### src/rtl/uart_pkg.sv
// uart_pkg: shared types and helpers for the UART blocks.
//   rx_state_t  - receiver FSM state encoding
//   calc_div    - baud-tick divisor from clock rate, bit rate and oversampling
//   cnt_width   - register width needed to hold a count of 0..n-1 (min 1)
package uart_pkg;

  typedef enum logic [2:0] {
    IDLE,
    START,
    DATA,
    STOP,
    WAIT_IDLE
  } rx_state_t;

  function automatic int calc_div(input int clk_hz, input int baud, input int os);
    return clk_hz / (baud * os);
  endfunction

  function automatic int cnt_width(input int n);
    return (n <= 2) ? 1 : $clog2(n);
  endfunction

endpackage

### src/rtl/uart_baud_tick.sv
// uart_baud_tick: free-running divide-by-DIV counter producing a one-clock tick.
// Ports:
//   clock  - system clock
//   nreset - asynchronous active-low reset
//   tick   - high for one clock each time the counter wraps from DIV-1 to 0
module uart_baud_tick
  import uart_pkg::*;
#(
  parameter int DIV = 27
) (
  input  logic clock,
  input  logic nreset,
  output logic tick
);

  localparam int W = cnt_width(DIV);
  localparam logic [W-1:0] LAST = W'(DIV - 1);

  logic [W-1:0] cnt;

  assign tick = (cnt == LAST);

  always_ff @(posedge clock or negedge nreset) begin
    if (!nreset) begin
      cnt <= '0;
    end else if (tick) begin
      cnt <= '0;
    end else begin
      cnt <= cnt + W'(1);
    end
  end

endmodule

### src/rtl/uart_rx.sv
// uart_rx: UART receive channel with oversampled start-bit validation.
// Ports:
//   clock       - system clock
//   nreset      - asynchronous active-low reset
//   sdata       - serial line (asynchronous, idle high)
//   data        - last correctly received byte
//   valid       - one-clock pulse when a good frame completes
//   frame_error - one-clock pulse when the stop bit is sampled low
//   busy        - high whenever the receiver is not idle
//
// state     | meaning
// IDLE      | line idle, looking for a low level on a tick
// START     | start bit seen, confirming it is still low at mid-bit
// DATA      | sampling data bits at their centres, LSB first
// STOP      | waiting for the stop-bit centre to check it is high
// WAIT_IDLE | bad stop bit, holding off until the line goes high again
module uart_rx
  import uart_pkg::*;
#(
  parameter int BYTESIZES           = 8,
  parameter int OVERSAMPLING        = 16,
  parameter int BAUDRATE            = 115200,
  parameter int COUNTER_CLOCK_INPUT = 50_000_000
) (
  input  logic                 clock,
  input  logic                 nreset,
  input  logic                 sdata,
  output logic [BYTESIZES-1:0] data,
  output logic                 valid,
  output logic                 frame_error,
  output logic                 busy
);

  localparam int DIV = calc_div(COUNTER_CLOCK_INPUT, BAUDRATE, OVERSAMPLING);
  localparam int SW  = cnt_width(OVERSAMPLING);
  localparam int BW  = cnt_width(BYTESIZES);

  localparam logic [SW-1:0] HALF_LAST = SW'(OVERSAMPLING / 2 - 1);
  localparam logic [SW-1:0] FULL_LAST = SW'(OVERSAMPLING - 1);
  localparam logic [BW-1:0] BIT_LAST  = BW'(BYTESIZES - 1);

  logic tick;

  uart_baud_tick #(
    .DIV(DIV)
  ) u_baud_tick (
    .clock (clock),
    .nreset(nreset),
    .tick  (tick)
  );

  logic sync_1;
  logic rx_s;

  always_ff @(posedge clock or negedge nreset) begin
    if (!nreset) begin
      sync_1 <= 1'b1;
      rx_s   <= 1'b1;
    end else begin
      sync_1 <= sdata;
      rx_s   <= sync_1;
    end
  end

  rx_state_t            state, state_nxt;
  logic [SW-1:0]        sample_cnt, sample_nxt;
  logic [BW-1:0]        bit_cnt, bit_nxt;
  logic [BYTESIZES-1:0] shreg, shreg_nxt;
  logic [BYTESIZES-1:0] data_nxt;
  logic                 valid_nxt;
  logic                 ferr_nxt;

  always_ff @(posedge clock or negedge nreset) begin
    if (!nreset) begin
      state       <= IDLE;
      sample_cnt  <= '0;
      bit_cnt     <= '0;
      shreg       <= '0;
      data        <= '0;
      valid       <= 1'b0;
      frame_error <= 1'b0;
    end else begin
      state       <= state_nxt;
      sample_cnt  <= sample_nxt;
      bit_cnt     <= bit_nxt;
      shreg       <= shreg_nxt;
      data        <= data_nxt;
      valid       <= valid_nxt;
      frame_error <= ferr_nxt;
    end
  end

  always_comb begin
    state_nxt  = state;
    sample_nxt = sample_cnt;
    bit_nxt    = bit_cnt;
    shreg_nxt  = shreg;
    data_nxt   = data;
    valid_nxt  = 1'b0;
    ferr_nxt   = 1'b0;

    case (state)
      IDLE: begin
        if (tick && !rx_s) begin
          state_nxt = START;
        end
      end

      START: begin
        if (tick) begin
          if (sample_cnt == HALF_LAST) begin
            // a start bit that is already high again at mid-bit was a glitch
            state_nxt = rx_s ? IDLE : DATA;
          end else begin
            sample_nxt = sample_cnt + SW'(1);
          end
        end
      end

      DATA: begin
        if (tick) begin
          if (sample_cnt == FULL_LAST) begin
            // widen by one bit before shifting so a 1-bit frame still works
            shreg_nxt  = BYTESIZES'({rx_s, shreg} >> 1);
            bit_nxt    = bit_cnt + BW'(1);
            sample_nxt = '0;
            if (bit_cnt == BIT_LAST) begin
              state_nxt = STOP;
            end
          end else begin
            sample_nxt = sample_cnt + SW'(1);
          end
        end
      end

      STOP: begin
        if (tick) begin
          if (sample_cnt == FULL_LAST) begin
            if (rx_s) begin
              data_nxt  = shreg;
              valid_nxt = 1'b1;
              state_nxt = IDLE;
            end else begin
              ferr_nxt  = 1'b1;
              state_nxt = WAIT_IDLE;
            end
          end else begin
            sample_nxt = sample_cnt + SW'(1);
          end
        end
      end

      WAIT_IDLE: begin
        if (tick && rx_s) begin
          state_nxt = IDLE;
        end
      end

      default: begin
        state_nxt = IDLE;
      end
    endcase

    // every state starts its own tick and bit count from zero
    if (state_nxt != state) begin
      sample_nxt = '0;
      bit_nxt    = '0;
    end
  end

  assign busy = (state != IDLE);

endmodule

### config.mk
export PLATFORM = asap7
export DESIGN_NAME = uart_rx
export DESIGN_NICKNAME = d
export VERILOG_FILES = /design/src/rtl/uart_pkg.sv /design/src/rtl/uart_baud_tick.sv /design/src/rtl/uart_rx.sv
export SDC_FILE = /design/constraint.sdc
export NUM_CORES = 1
export LEC_CHECK = 0
export BUFFER_PORTS_ARGS = -buffer_cell BUFx2_ASAP7_75t_R
export CAP_MARGIN = 20
export CORE_MARGIN = 2.5
export CORE_UTILIZATION = 55
export CORNER = TC
export DETAILED_ROUTE_END_ITERATION = 10
export PLACE_DENSITY_LB_ADDON = 0.15
export SYNTH_ARGS = -nofsm -noshare
export SYNTH_HDL_FRONTEND = slang
export SYNTH_SLANG_ARGS = --single-unit
### constraint.sdc
# times in ps, capacitances in fF
create_clock -name clock -period 719 [get_ports clock]
set_input_delay 71.9 -clock clock [delete_from_list [all_inputs] [get_ports clock]]
set_output_delay 71.9 -clock clock [all_outputs]
set_load 5 [all_outputs]
==> run_results.csv, run 1 <==
group,metric,value,unit
logic_synthesis,ys_types,31,
power,intPower,0.0522,mW
worst_setup_path,path_class,"reg2reg",
sta,setup_viol,0,
clock_network,cts_buffers,5,
die,die_y,11.9,um
worst_setup_path,crit_path_cell_trace,"OR2x2, OR5x1, OR5x1, AO32x1, OA211x2",
worst_setup_path,crit_family,"simple AND/OR/NAND/NOR gates",
placement,place_inst,264,
sta,finalMaxSlewViolations,0,
layout,diodes,0,
hold_path,worstHoldStart,"sdata",
die,num_rows,24,
logic_synthesis,syn_area,26.3,sq um
global_route,grt_pass1_vias,1569,
worst_setup_path,crit_fanout,11,
die,io-pin-count,14,
power,p_sw_share,29.5,%
detailed_routing,drt-total-wl,425,um
global_route,grt_pass1_wl,705,um
sta,period_needed,366,ps
layout,area_delta_synth_final,15.5,%
hold_path,hold_end,"sync_1",
worst_setup_path,critPathLaunchType,"flop",
global_route,grt_overflow,0,
logic_synthesis,yosysWarningCount,1,
power,power_leakage,22.2,nW
logic_synthesis,syn_area_per_cell,0.150,sq um
clock_network,clock_path_buffers,2,
sta,whs,17.2,ps
sta,post-route-period-util,50.9,%
placement,dpl.hpwl,321,um
worst_setup_path,required,767,ps
clock_network,tritoncts,"built",
sta,worst_pin_slew,154,ps
logic_synthesis,synth_ff_type,"DFFASRHQNx1",
sta,rsz0062_at_grt,"false",
sta,relSlewSlack,52.0,%
clock_network,clkTransAtPathRegs,30,ps
placement,routabilityCongestion,0.506,
layout,nFillCells,230,
detailed_routing,wl_per_cell,1.56,um
detailed_routing,firstDrtPassIters,3,
layout,final_cell_mix,"DFFASRHQNx1, TIEHIx1, AND2x2",
status,status,"complete, no violations",
logic_synthesis,synth_seq_area_share,50.4,%
global_route,grtUsageTotal,3.80,%
power,clock_power_share,48.5,%
layout,fin_nets,226,
hold_path,hold_path_class,"in2reg",
flow_run,maxCapViolations,0,
power,p_switching,0.0219,mW
worst_setup_path,cpMaxStageDelayCell,"DFFASRHQNx1",
layout,register_area,13.3,sq um
die,core,44.4,sq um
layout,drive_above_1_share,29.0,%
detailed_routing,vias,1692,
hold_path,hold_depth,1,
worst_setup_path,reg2reg_to,"sample_cnt[2]",
sta,tns,0,ps
sta,hold_viol,0,
power,power-per-cell-area,2440,nW/um^2
power,pwr-share-comb,5.6,%
clock_network,htree_levels,2,
worst_setup_path,rr_worst_depth,5,
worst_setup_path,cpMostUsedCell,"OR5x1",
die,die_w,11.9,um
worst_setup_path,r2r_start,"u_baud_tick.cnt[1]",
sta,fmax,2.73,GHz
layout,multiInputGateArea,11.5,sq um
detailed_routing,viasPerCell,6.22,
clock_network,cts_root_buffer,"BUFx2",
global_route,grt_max_degree,36,
logic_synthesis,postSynthCellCount,175,
detailed_routing,drc,0,
power,ir_drop,675,uV
clock_network,clock-sinks,35,
die,die-area,142,sq um
worst_setup_path,arrival,414,ps
power,seqPwrFrac,45.9,%
power,total_power,0.0741,mW
layout,fin_cells,272,
placement,port_buffers,13,
clock_network,hold_buffers,0,
worst_setup_path,rrSetupSlack,353,ps
clock_network,clk_latency,52,ps
clock_network,cts_setup_buffers,0,
worst_setup_path,critPathBufInv,0,
detailed_routing,drt_iter0_markers,50,
worst_setup_path,cpPeakStageDelay,86,ps
detailed_routing,ant_nets,0,
clock_network,cts_resized,0,
worst_setup_path,cp-end-kind,"flop",
logic_synthesis,async_flop_share,100,%
sta,finClkSkew,5.45,ps
die,initial_core_util,59.2,%
logic_synthesis,ys_seq_elements,35,
[power by group through the flow]
stage	Sequential [mW]	Combinational, mW	Clock, mW
2_1_floorplan	0.0352	0.00258	0
3_3_place_gp	0.0352	0.00405	0
3_5_place_dp	0.0352	0.00410	0
4_1_cts	0.0340	0.00411	0.0365
5_1_grt	0.0340	0.00448	0.0385
6_report	0.0340	0.00416	0.0359
[area by class of cell]
type	count	share of cell area, %
Inverter	21	3.02
Tap cell	48	4.61
Tie cell	35	5.04
Sequential cell	35	43.7
Timing Repair Buffer	13	3.12
Clock buffer	8	2.59
Multi-Input combinational cell	112	37.9
[worst register-to-register path, stage by stage (launching register included)]
cell and delay [ps]:
DFFASRHQNx1 86, OR2x2 39, OR5x1 80, OR5x1 62
AO32x1 48, OA211x2 48
[kinds of logic after synthesis]
group | after synthesis | synth area share [%]
other cells | 1 | 0.166
buf+inv | 27 | 5.60
compound gates | 36 | 15.6
xor+xnor | 4 | 2.44
simple gates | 72 | 25.7
flops | 35 | 50.4
[registers in the layout, indices dropped and copies added, names as in the netlist]
| name | count |
|---|---|
| data | 8 |
| sample_cnt | 4 |
| state | 3 |
| shreg | 8 |
| u_baud_tick.cnt | 5 |
| sync_1 | 1 |
| valid | 1 |
| rx_s | 1 |
| bit_cnt | 3 |
| frame_error | 1 |
[how the worst max path moves through the flow]
stage | start | endpoint | cells past startpoint
after detailed placement | u_baud_tick.cnt[1] | sample_cnt[2] | 5
after global placement | u_baud_tick.cnt[1] | sample_cnt[2] | 5
final | u_baud_tick.cnt[1] | sample_cnt[2] | 5
after floorplan | u_baud_tick.cnt[1] | bit_cnt[0] | 7
after CTS | u_baud_tick.cnt[1] | sample_cnt[2] | 5
after global routing | u_baud_tick.cnt[1] | sample_cnt[2] | 5
[routing by layer]
layer  up-vias  track usage [%]  routed length [um]
M1         652                -                   -
M2         944             8.32                 158
M3          88             7.51                 214
M4           8             1.61                  45
M5           0            0.969                   7
M6           0                0                   0
M7           -                0                   0
[per-stage QoR]
step / worst slack [ps] / util [%] / cell area, sq um
2_1_floorplan: 400 / - / 27.8
3_3_place_gp: 367 / 66.6 / 29.6
3_5_place_dp: 359 / 66.6 / 29.6
4_1_cts: 352 / 68.3 / 30.4
5_1_grt: 346 / 68.3 / 30.4
6_report: 353 / 68.3 / 30.4
[cells in the mapped netlist (4+ instances only)]
| library cell | n | share of area [%] |
|---|---|---|
| DFFASRHQNx1 | 35 | 50 |
| AND2x2 | 24 | 8.0 |
| INVx1 | 21 | 3.5 |
| AOI21x1 | 16 | 7.1 |
| NAND2x1 | 9 | 3.0 |
| AO21x1 | 7 | 2.3 |
| NOR2x1 | 7 | 2.3 |
| AND3x1 | 6 | 2.0 |
| OR5x1 | 6 | 2.7 |
| OR3x1 | 5 | 1.7 |
| OA211x2 | 4 | 1.8 |
| OR2x2 | 4 | 1.3 |
Power figures use the tool's default switching activity.
==> run 2: changes to the inputs <==
==> constraint.sdc (replaced) <==
# times in ps, capacitances in fF
create_clock -name clock -period 340 [get_ports clock]
set_input_delay 34 -clock clock [delete_from_list [all_inputs] [get_ports clock]]
set_output_delay 34 -clock clock [all_outputs]
set_load 5 [all_outputs]
==> run 2 against run 1 <==
Against the previous run:
- non-clock buffer count up 13
- via count up 5.2%
- fmax up 10%
- utilization up 2.6 points
- sequential cell count unchanged
- clock skew down 0.71 ps
- count of clock-buffer cells in the layout down 1
- total power up 120%
- critical path type unchanged
- critical endpoint is now data[4]
- largest cell class unchanged
- highest routed layer unchanged
==> run_results.csv, run 2 (same netlist as run 1, synthesis figures left out) <==
group,metric,value,unit
detailed_routing,drt_iter0_markers,56,
power,power-per-cell-area,5120,nW/um^2
die,die_w,11.9,um
layout,final_cell_mix,"DFFASRHQNx1, TIEHIx1, AND2x2",
global_route,grt_overflow,0,
global_route,grt_pass1_vias,1675,
worst_setup_path,path_class,"reg2reg",
placement,dpl.hpwl,347,um
clock_network,cts_root_buffer,"BUFx2",
worst_setup_path,rr_worst_depth,5,
sta,tns,0,ps
detailed_routing,wl_per_cell,1.61,um
layout,drive_above_1_share,32.9,%
detailed_routing,viasPerCell,6.25,
clock_network,cts_resized,0,
sta,worst_pin_slew,159,ps
power,ir_drop,1590,uV
die,die-area,142,sq um
worst_setup_path,arrival,365,ps
layout,area_delta_synth_final,19.8,%
flow_run,maxCapViolations,0,
placement,port_buffers,13,
worst_setup_path,r2r_start,"sample_cnt[2]",
worst_setup_path,crit_path_start,"sample_cnt[2]",
power,power_leakage,24.5,nW
worst_setup_path,critPathLaunchType,"flop",
layout,fin_nets,239,
clock_network,clock_path_buffers,2,
sta,period_needed,331,ps
detailed_routing,ant_nets,0,
layout,diodes,0,
detailed_routing,routed-wl-m4,42,um
detailed_routing,wl_m2,171,um
sta,hold_viol,0,
sta,relSlewSlack,50.2,%
die,num_rows,24,
clock_network,cts_buffers,5,
layout,reg_top3,"data x8, shreg x8, u_baud_tick.cnt x5",
detailed_routing,wl_m3,236,um
clock_network,tritoncts,"built",
worst_setup_path,cp-end-kind,"flop",
clock_network,cts_setup_buffers,0,
clock_network,htree_levels,2,
sta,finClkSkew,4.74,ps
status,status,"complete, no violations",
clock_network,clkTransAtPathRegs,34,ps
worst_setup_path,rrSetupSlack,9,ps
die,initial_core_util,59.2,%
clock_network,clk_latency,53,ps
clock_network,clock-sinks,35,
detailed_routing,firstDrtPassIters,2,
global_route,grtUsageTotal,4.11,%
sta,rsz0062_at_grt,"false",
detailed_routing,vias,1780,
die,core,44.4,sq um
global_route,grt_max_degree,36,
hold_path,hold_path_class,"in2async",
die,die_y,11.9,um
worst_setup_path,reg2reg_to,"data[4]",
global_route,grt_pass1_wl,766,um
placement,place_area,30.5,sq um
worst_setup_path,required,374,ps
detailed_routing,drt-total-wl,459,um
layout,register_area,13.3,sq um
placement,routabilityCongestion,0.508,
worst_setup_path,crit_end,"data[4]",
detailed_routing,drc,0,
sta,setup_viol,0,
layout,multiInputGateArea,11.5,sq um
sta,post-route-period-util,97.5,%
sta,fmax,3.02,GHz
layout,nFillCells,240,
layout,fin_area,31.5,sq um
worst_setup_path,crit_fanout,8,
sta,finalMaxSlewViolations,0,
die,io-pin-count,14,
==> run 2: stage by stage <==
| step | hold slack [ps] | power [mW] | util, % | cells | setup slack, ps |
|---|---|---|---|---|---|
| after floorplan | 7.33 | 0.0799 | - | 209 | 20.7 |
| after global routing | 3.97 | 0.167 | 70.9 | 285 | 2.96 |
| final | 2.94 | 0.161 | 70.9 | 285 | 8.64 |
| after global placement | 39.6 | 0.0833 | 68.7 | 275 | 13.5 |
| after detailed placement | 39.5 | 0.0834 | 68.7 | 275 | 10.8 |
| after CTS | 5.10 | 0.162 | 70.9 | 285 | 11.6 |
==> run 2: metal layers <==
layer / GRT usage [%] / vias to the layer above / share of wire, %
M7: 0 / - / 0
M6: 0 / 0 / 0
M5: 1.06 / 0 / 1.7
M4: 1.58 / 10 / 9.2
M3: 8.64 / 98 / 51
M2: 8.56 / 994 / 37
M1: - / 678 / -
==> run 2: what timing repair did <==
| action | CTS | global route |
|---|---|---|
| hold buffers | 2 | 0 |
| setup endpoints to repair | 0 | 0 |
| endpoints found under the hold margin | 1 | 0 |
==> run 2: power by group <==
group	switching, mW	internal, mW
Combinational	0.00749	0.00217
Sequential	0.000332	0.0713
Clock	0.0419	0.0382
==> run 2: worst min-delay path by stage <==
stage | slack (ps) | cells after the start | to
6_report | 3 | 1 | data[6]
5_1_grt | 4 | 1 | data[6]
4_1_cts | 5 | 1 | data[6]
3_5_place_dp | 40 | 1 | sync_1
3_3_place_gp | 40 | 1 | sync_1
2_1_floorplan | 7 | 0 | rx_s
==> run 2: final cells by class <==
type,instances,area share (%)
sequential,35,42.1
tap,48,4.44
clock inverter,1,0.231
timing repair buffer,26,6.52
clock buffer,7,2.36
tie,35,4.86
multi-input combinational,112,36.6
inverter,21,2.92
==> run 2: worst max-delay path: stages, from the launching register on <==
cell	delay, ps
DFFASRHQNx1	79
OR5x1	61
OR5x1	60
OR4x1	64
AND2x2	34
AOI21x1	12
==> run 3: changes to the inputs <==
--- a/config.mk
+++ b/config.mk
@@ -8,7 +8,7 @@
 export BUFFER_PORTS_ARGS = -buffer_cell BUFx2_ASAP7_75t_R
 export CAP_MARGIN = 20
 export CORE_MARGIN = 2.5
-export CORE_UTILIZATION = 55
+export CORE_UTILIZATION = 32
 export CORNER = TC
 export DETAILED_ROUTE_END_ITERATION = 10
 export PLACE_DENSITY_LB_ADDON = 0.15
==> run 3 against run 2 <==
Against the previous run:
- critical endpoint is now data[7]
- cell count is 5.6% higher
- largest cell class unchanged
- utilization down 30 points
- critical path depth did not move
- die area increased by 39%
- design area is 0.79% higher
- count of clock-buffer cells in the layout down 2
- register-to-register slack better by 6 ps
- clock skew grew 1.7 ps
- global-route usage shrank 1.1 points
==> run_results.csv, run 3 (same netlist as run 1, synthesis figures left out) <==
group,metric,value,unit
sta,post-route-period-util,95.7,%
layout,fin_area,31.8,sq um
die,die_w,14.1,um
clock_network,clk_latency,54,ps
sta,finalWorstSetupSlack,14.5,ps
layout,diodes,0,
clock_network,tritoncts,"built",
placement,place_area,31.0,sq um
clock_network,cts_resized,0,
die,num_rows,32,
sta,hold_viol,0,
clock_network,hold_buffers,2,
worst_setup_path,path_class,"reg2reg",
clock_network,clock_path_buffers,2,
detailed_routing,drc,0,
clock_network,clock-sinks,35,
power,power_leakage,24.2,nW
sta,rsz0062_at_grt,"false",
die,core,77.9,sq um
flow_run,maxCapViolations,0,
die,io-pin-count,14,
power,power-per-cell-area,4540,nW/um^2
sta,whs,3.54,ps
worst_setup_path,critPathLaunchType,"flop",
global_route,grt_pass1_wl,794,um
detailed_routing,routed-wl-m4,27,um
detailed_routing,wl_per_cell,1.55,um
global_route,grtUsageTotal,3.04,%
layout,nFillCells,430,
layout,area_delta_synth_final,20.7,%
sta,finalMaxSlewViolations,0,
detailed_routing,vias,1744,
placement,routabilityCongestion,0.521,
sta,worst_pin_slew,160,ps
detailed_routing,ant_nets,0,
die,die-area,198,sq um
sta,fmax,3.07,GHz
die,die_y,14.1,um
status,status,"complete, no violations",
clock_network,cts_root_buffer,"BUFx2",
placement,pre_cts_slack,17.0,ps
clock_network,cts_buffers,5,
worst_setup_path,arrival,358,ps
sta,setup_viol,0,
die,initial_core_util,33.8,%
worst_setup_path,crit_fanout,8,
sta,finClkSkew,6.46,ps
detailed_routing,wl_m2,211,um
hold_path,hold_path_class,"in2async",
layout,drive_above_1_share,32.9,%
power,ir_drop,1060,uV
detailed_routing,viasPerCell,5.79,
clock_network,clkTransAtPathRegs,34,ps
detailed_routing,wl_m3,221,um
clock_network,htree_levels,2,
clock_network,cts_setup_buffers,0,
detailed_routing,drt_iter0_markers,30,
sta,period_needed,325,ps
layout,fin_nets,239,
layout,multiInputGateArea,11.5,sq um
global_route,grt_overflow,0,
sta,relSlewSlack,50.1,%
worst_setup_path,required,373,ps
global_route,grt_max_degree,36,
detailed_routing,firstDrtPassIters,2,
layout,register_area,13.3,sq um
detailed_routing,drt-total-wl,468,um
placement,port_buffers,13,
global_route,grt_pass1_vias,1656,
layout,final_cell_mix,"DFFASRHQNx1, TIEHIx1, AND2x2",
sta,tns,0,ps
layout,reg_top3,"data x8, shreg x8, u_baud_tick.cnt x5",
worst_setup_path,cp-end-kind,"flop",
placement,dpl.hpwl,351,um
run 3: area by class of cell:
cell class / count / area share (%)
flip-flops and latches: 35 / 41.8
multi-input cells: 112 / 36.3
repair buffers: 26 / 6.47
well taps: 64 / 5.88
tie cells: 35 / 4.82
inverters: 21 / 2.89
clock buffers: 5 / 1.15
clock inverters: 3 / 0.735
run 3: path summary, 6_finish.rpt:
check	startpoint	cells past startpoint	to	slack (ps)
hold / removal	nreset	1	data[6]	4
setup reg to reg	sample_cnt[1]	5	data[7]	15
min in group clock	sdata	3	sync_1	10
max in group asynchronous	nreset	1	rx_s	261
hold reg to reg	sync_1	1	rx_s	46
setup / recovery	sample_cnt[1]	5	data[7]	15
run 3: routing by layer:
layer  part of all wire, %  up-vias  track usage (%)
M1                       -      678                -
M2                      45      988             7.26
M3                      47       65             5.69
M4                     5.8       13             1.14
M5                     1.5        0            0.735
M6                       0        0                0
M7                       0        -                0
run 3: report_power, final:
group	leakage [nW]	switching, mW	internal, mW	total (mW)
Combinational	18.3	0.00754	0.00218	0.00973
Sequential	5.23	0.000365	0.0712	0.0716
Clock	0.597	0.0440	0.0189	0.0629
Total	24.2	0.0519	0.0923	0.144
run 3: worst max-delay path, cell delays in order (launching register included):
cell,delay [ps]
DFFASRHQNx1,81
OR5x1,59
OR5x1,58
OR4x1,62
AND2x2,33
AOI21x1,12
run 3: through the flow:
stage | power [mW] | std cells | utilization [%]
after floorplan | 0.0799 | 209 | -
after global placement | 0.0837 | 291 | 39.8
after detailed placement | 0.0837 | 291 | 39.8
after CTS | 0.146 | 301 | 40.8
after global routing | 0.151 | 301 | 40.8
final | 0.144 | 301 | 40.8
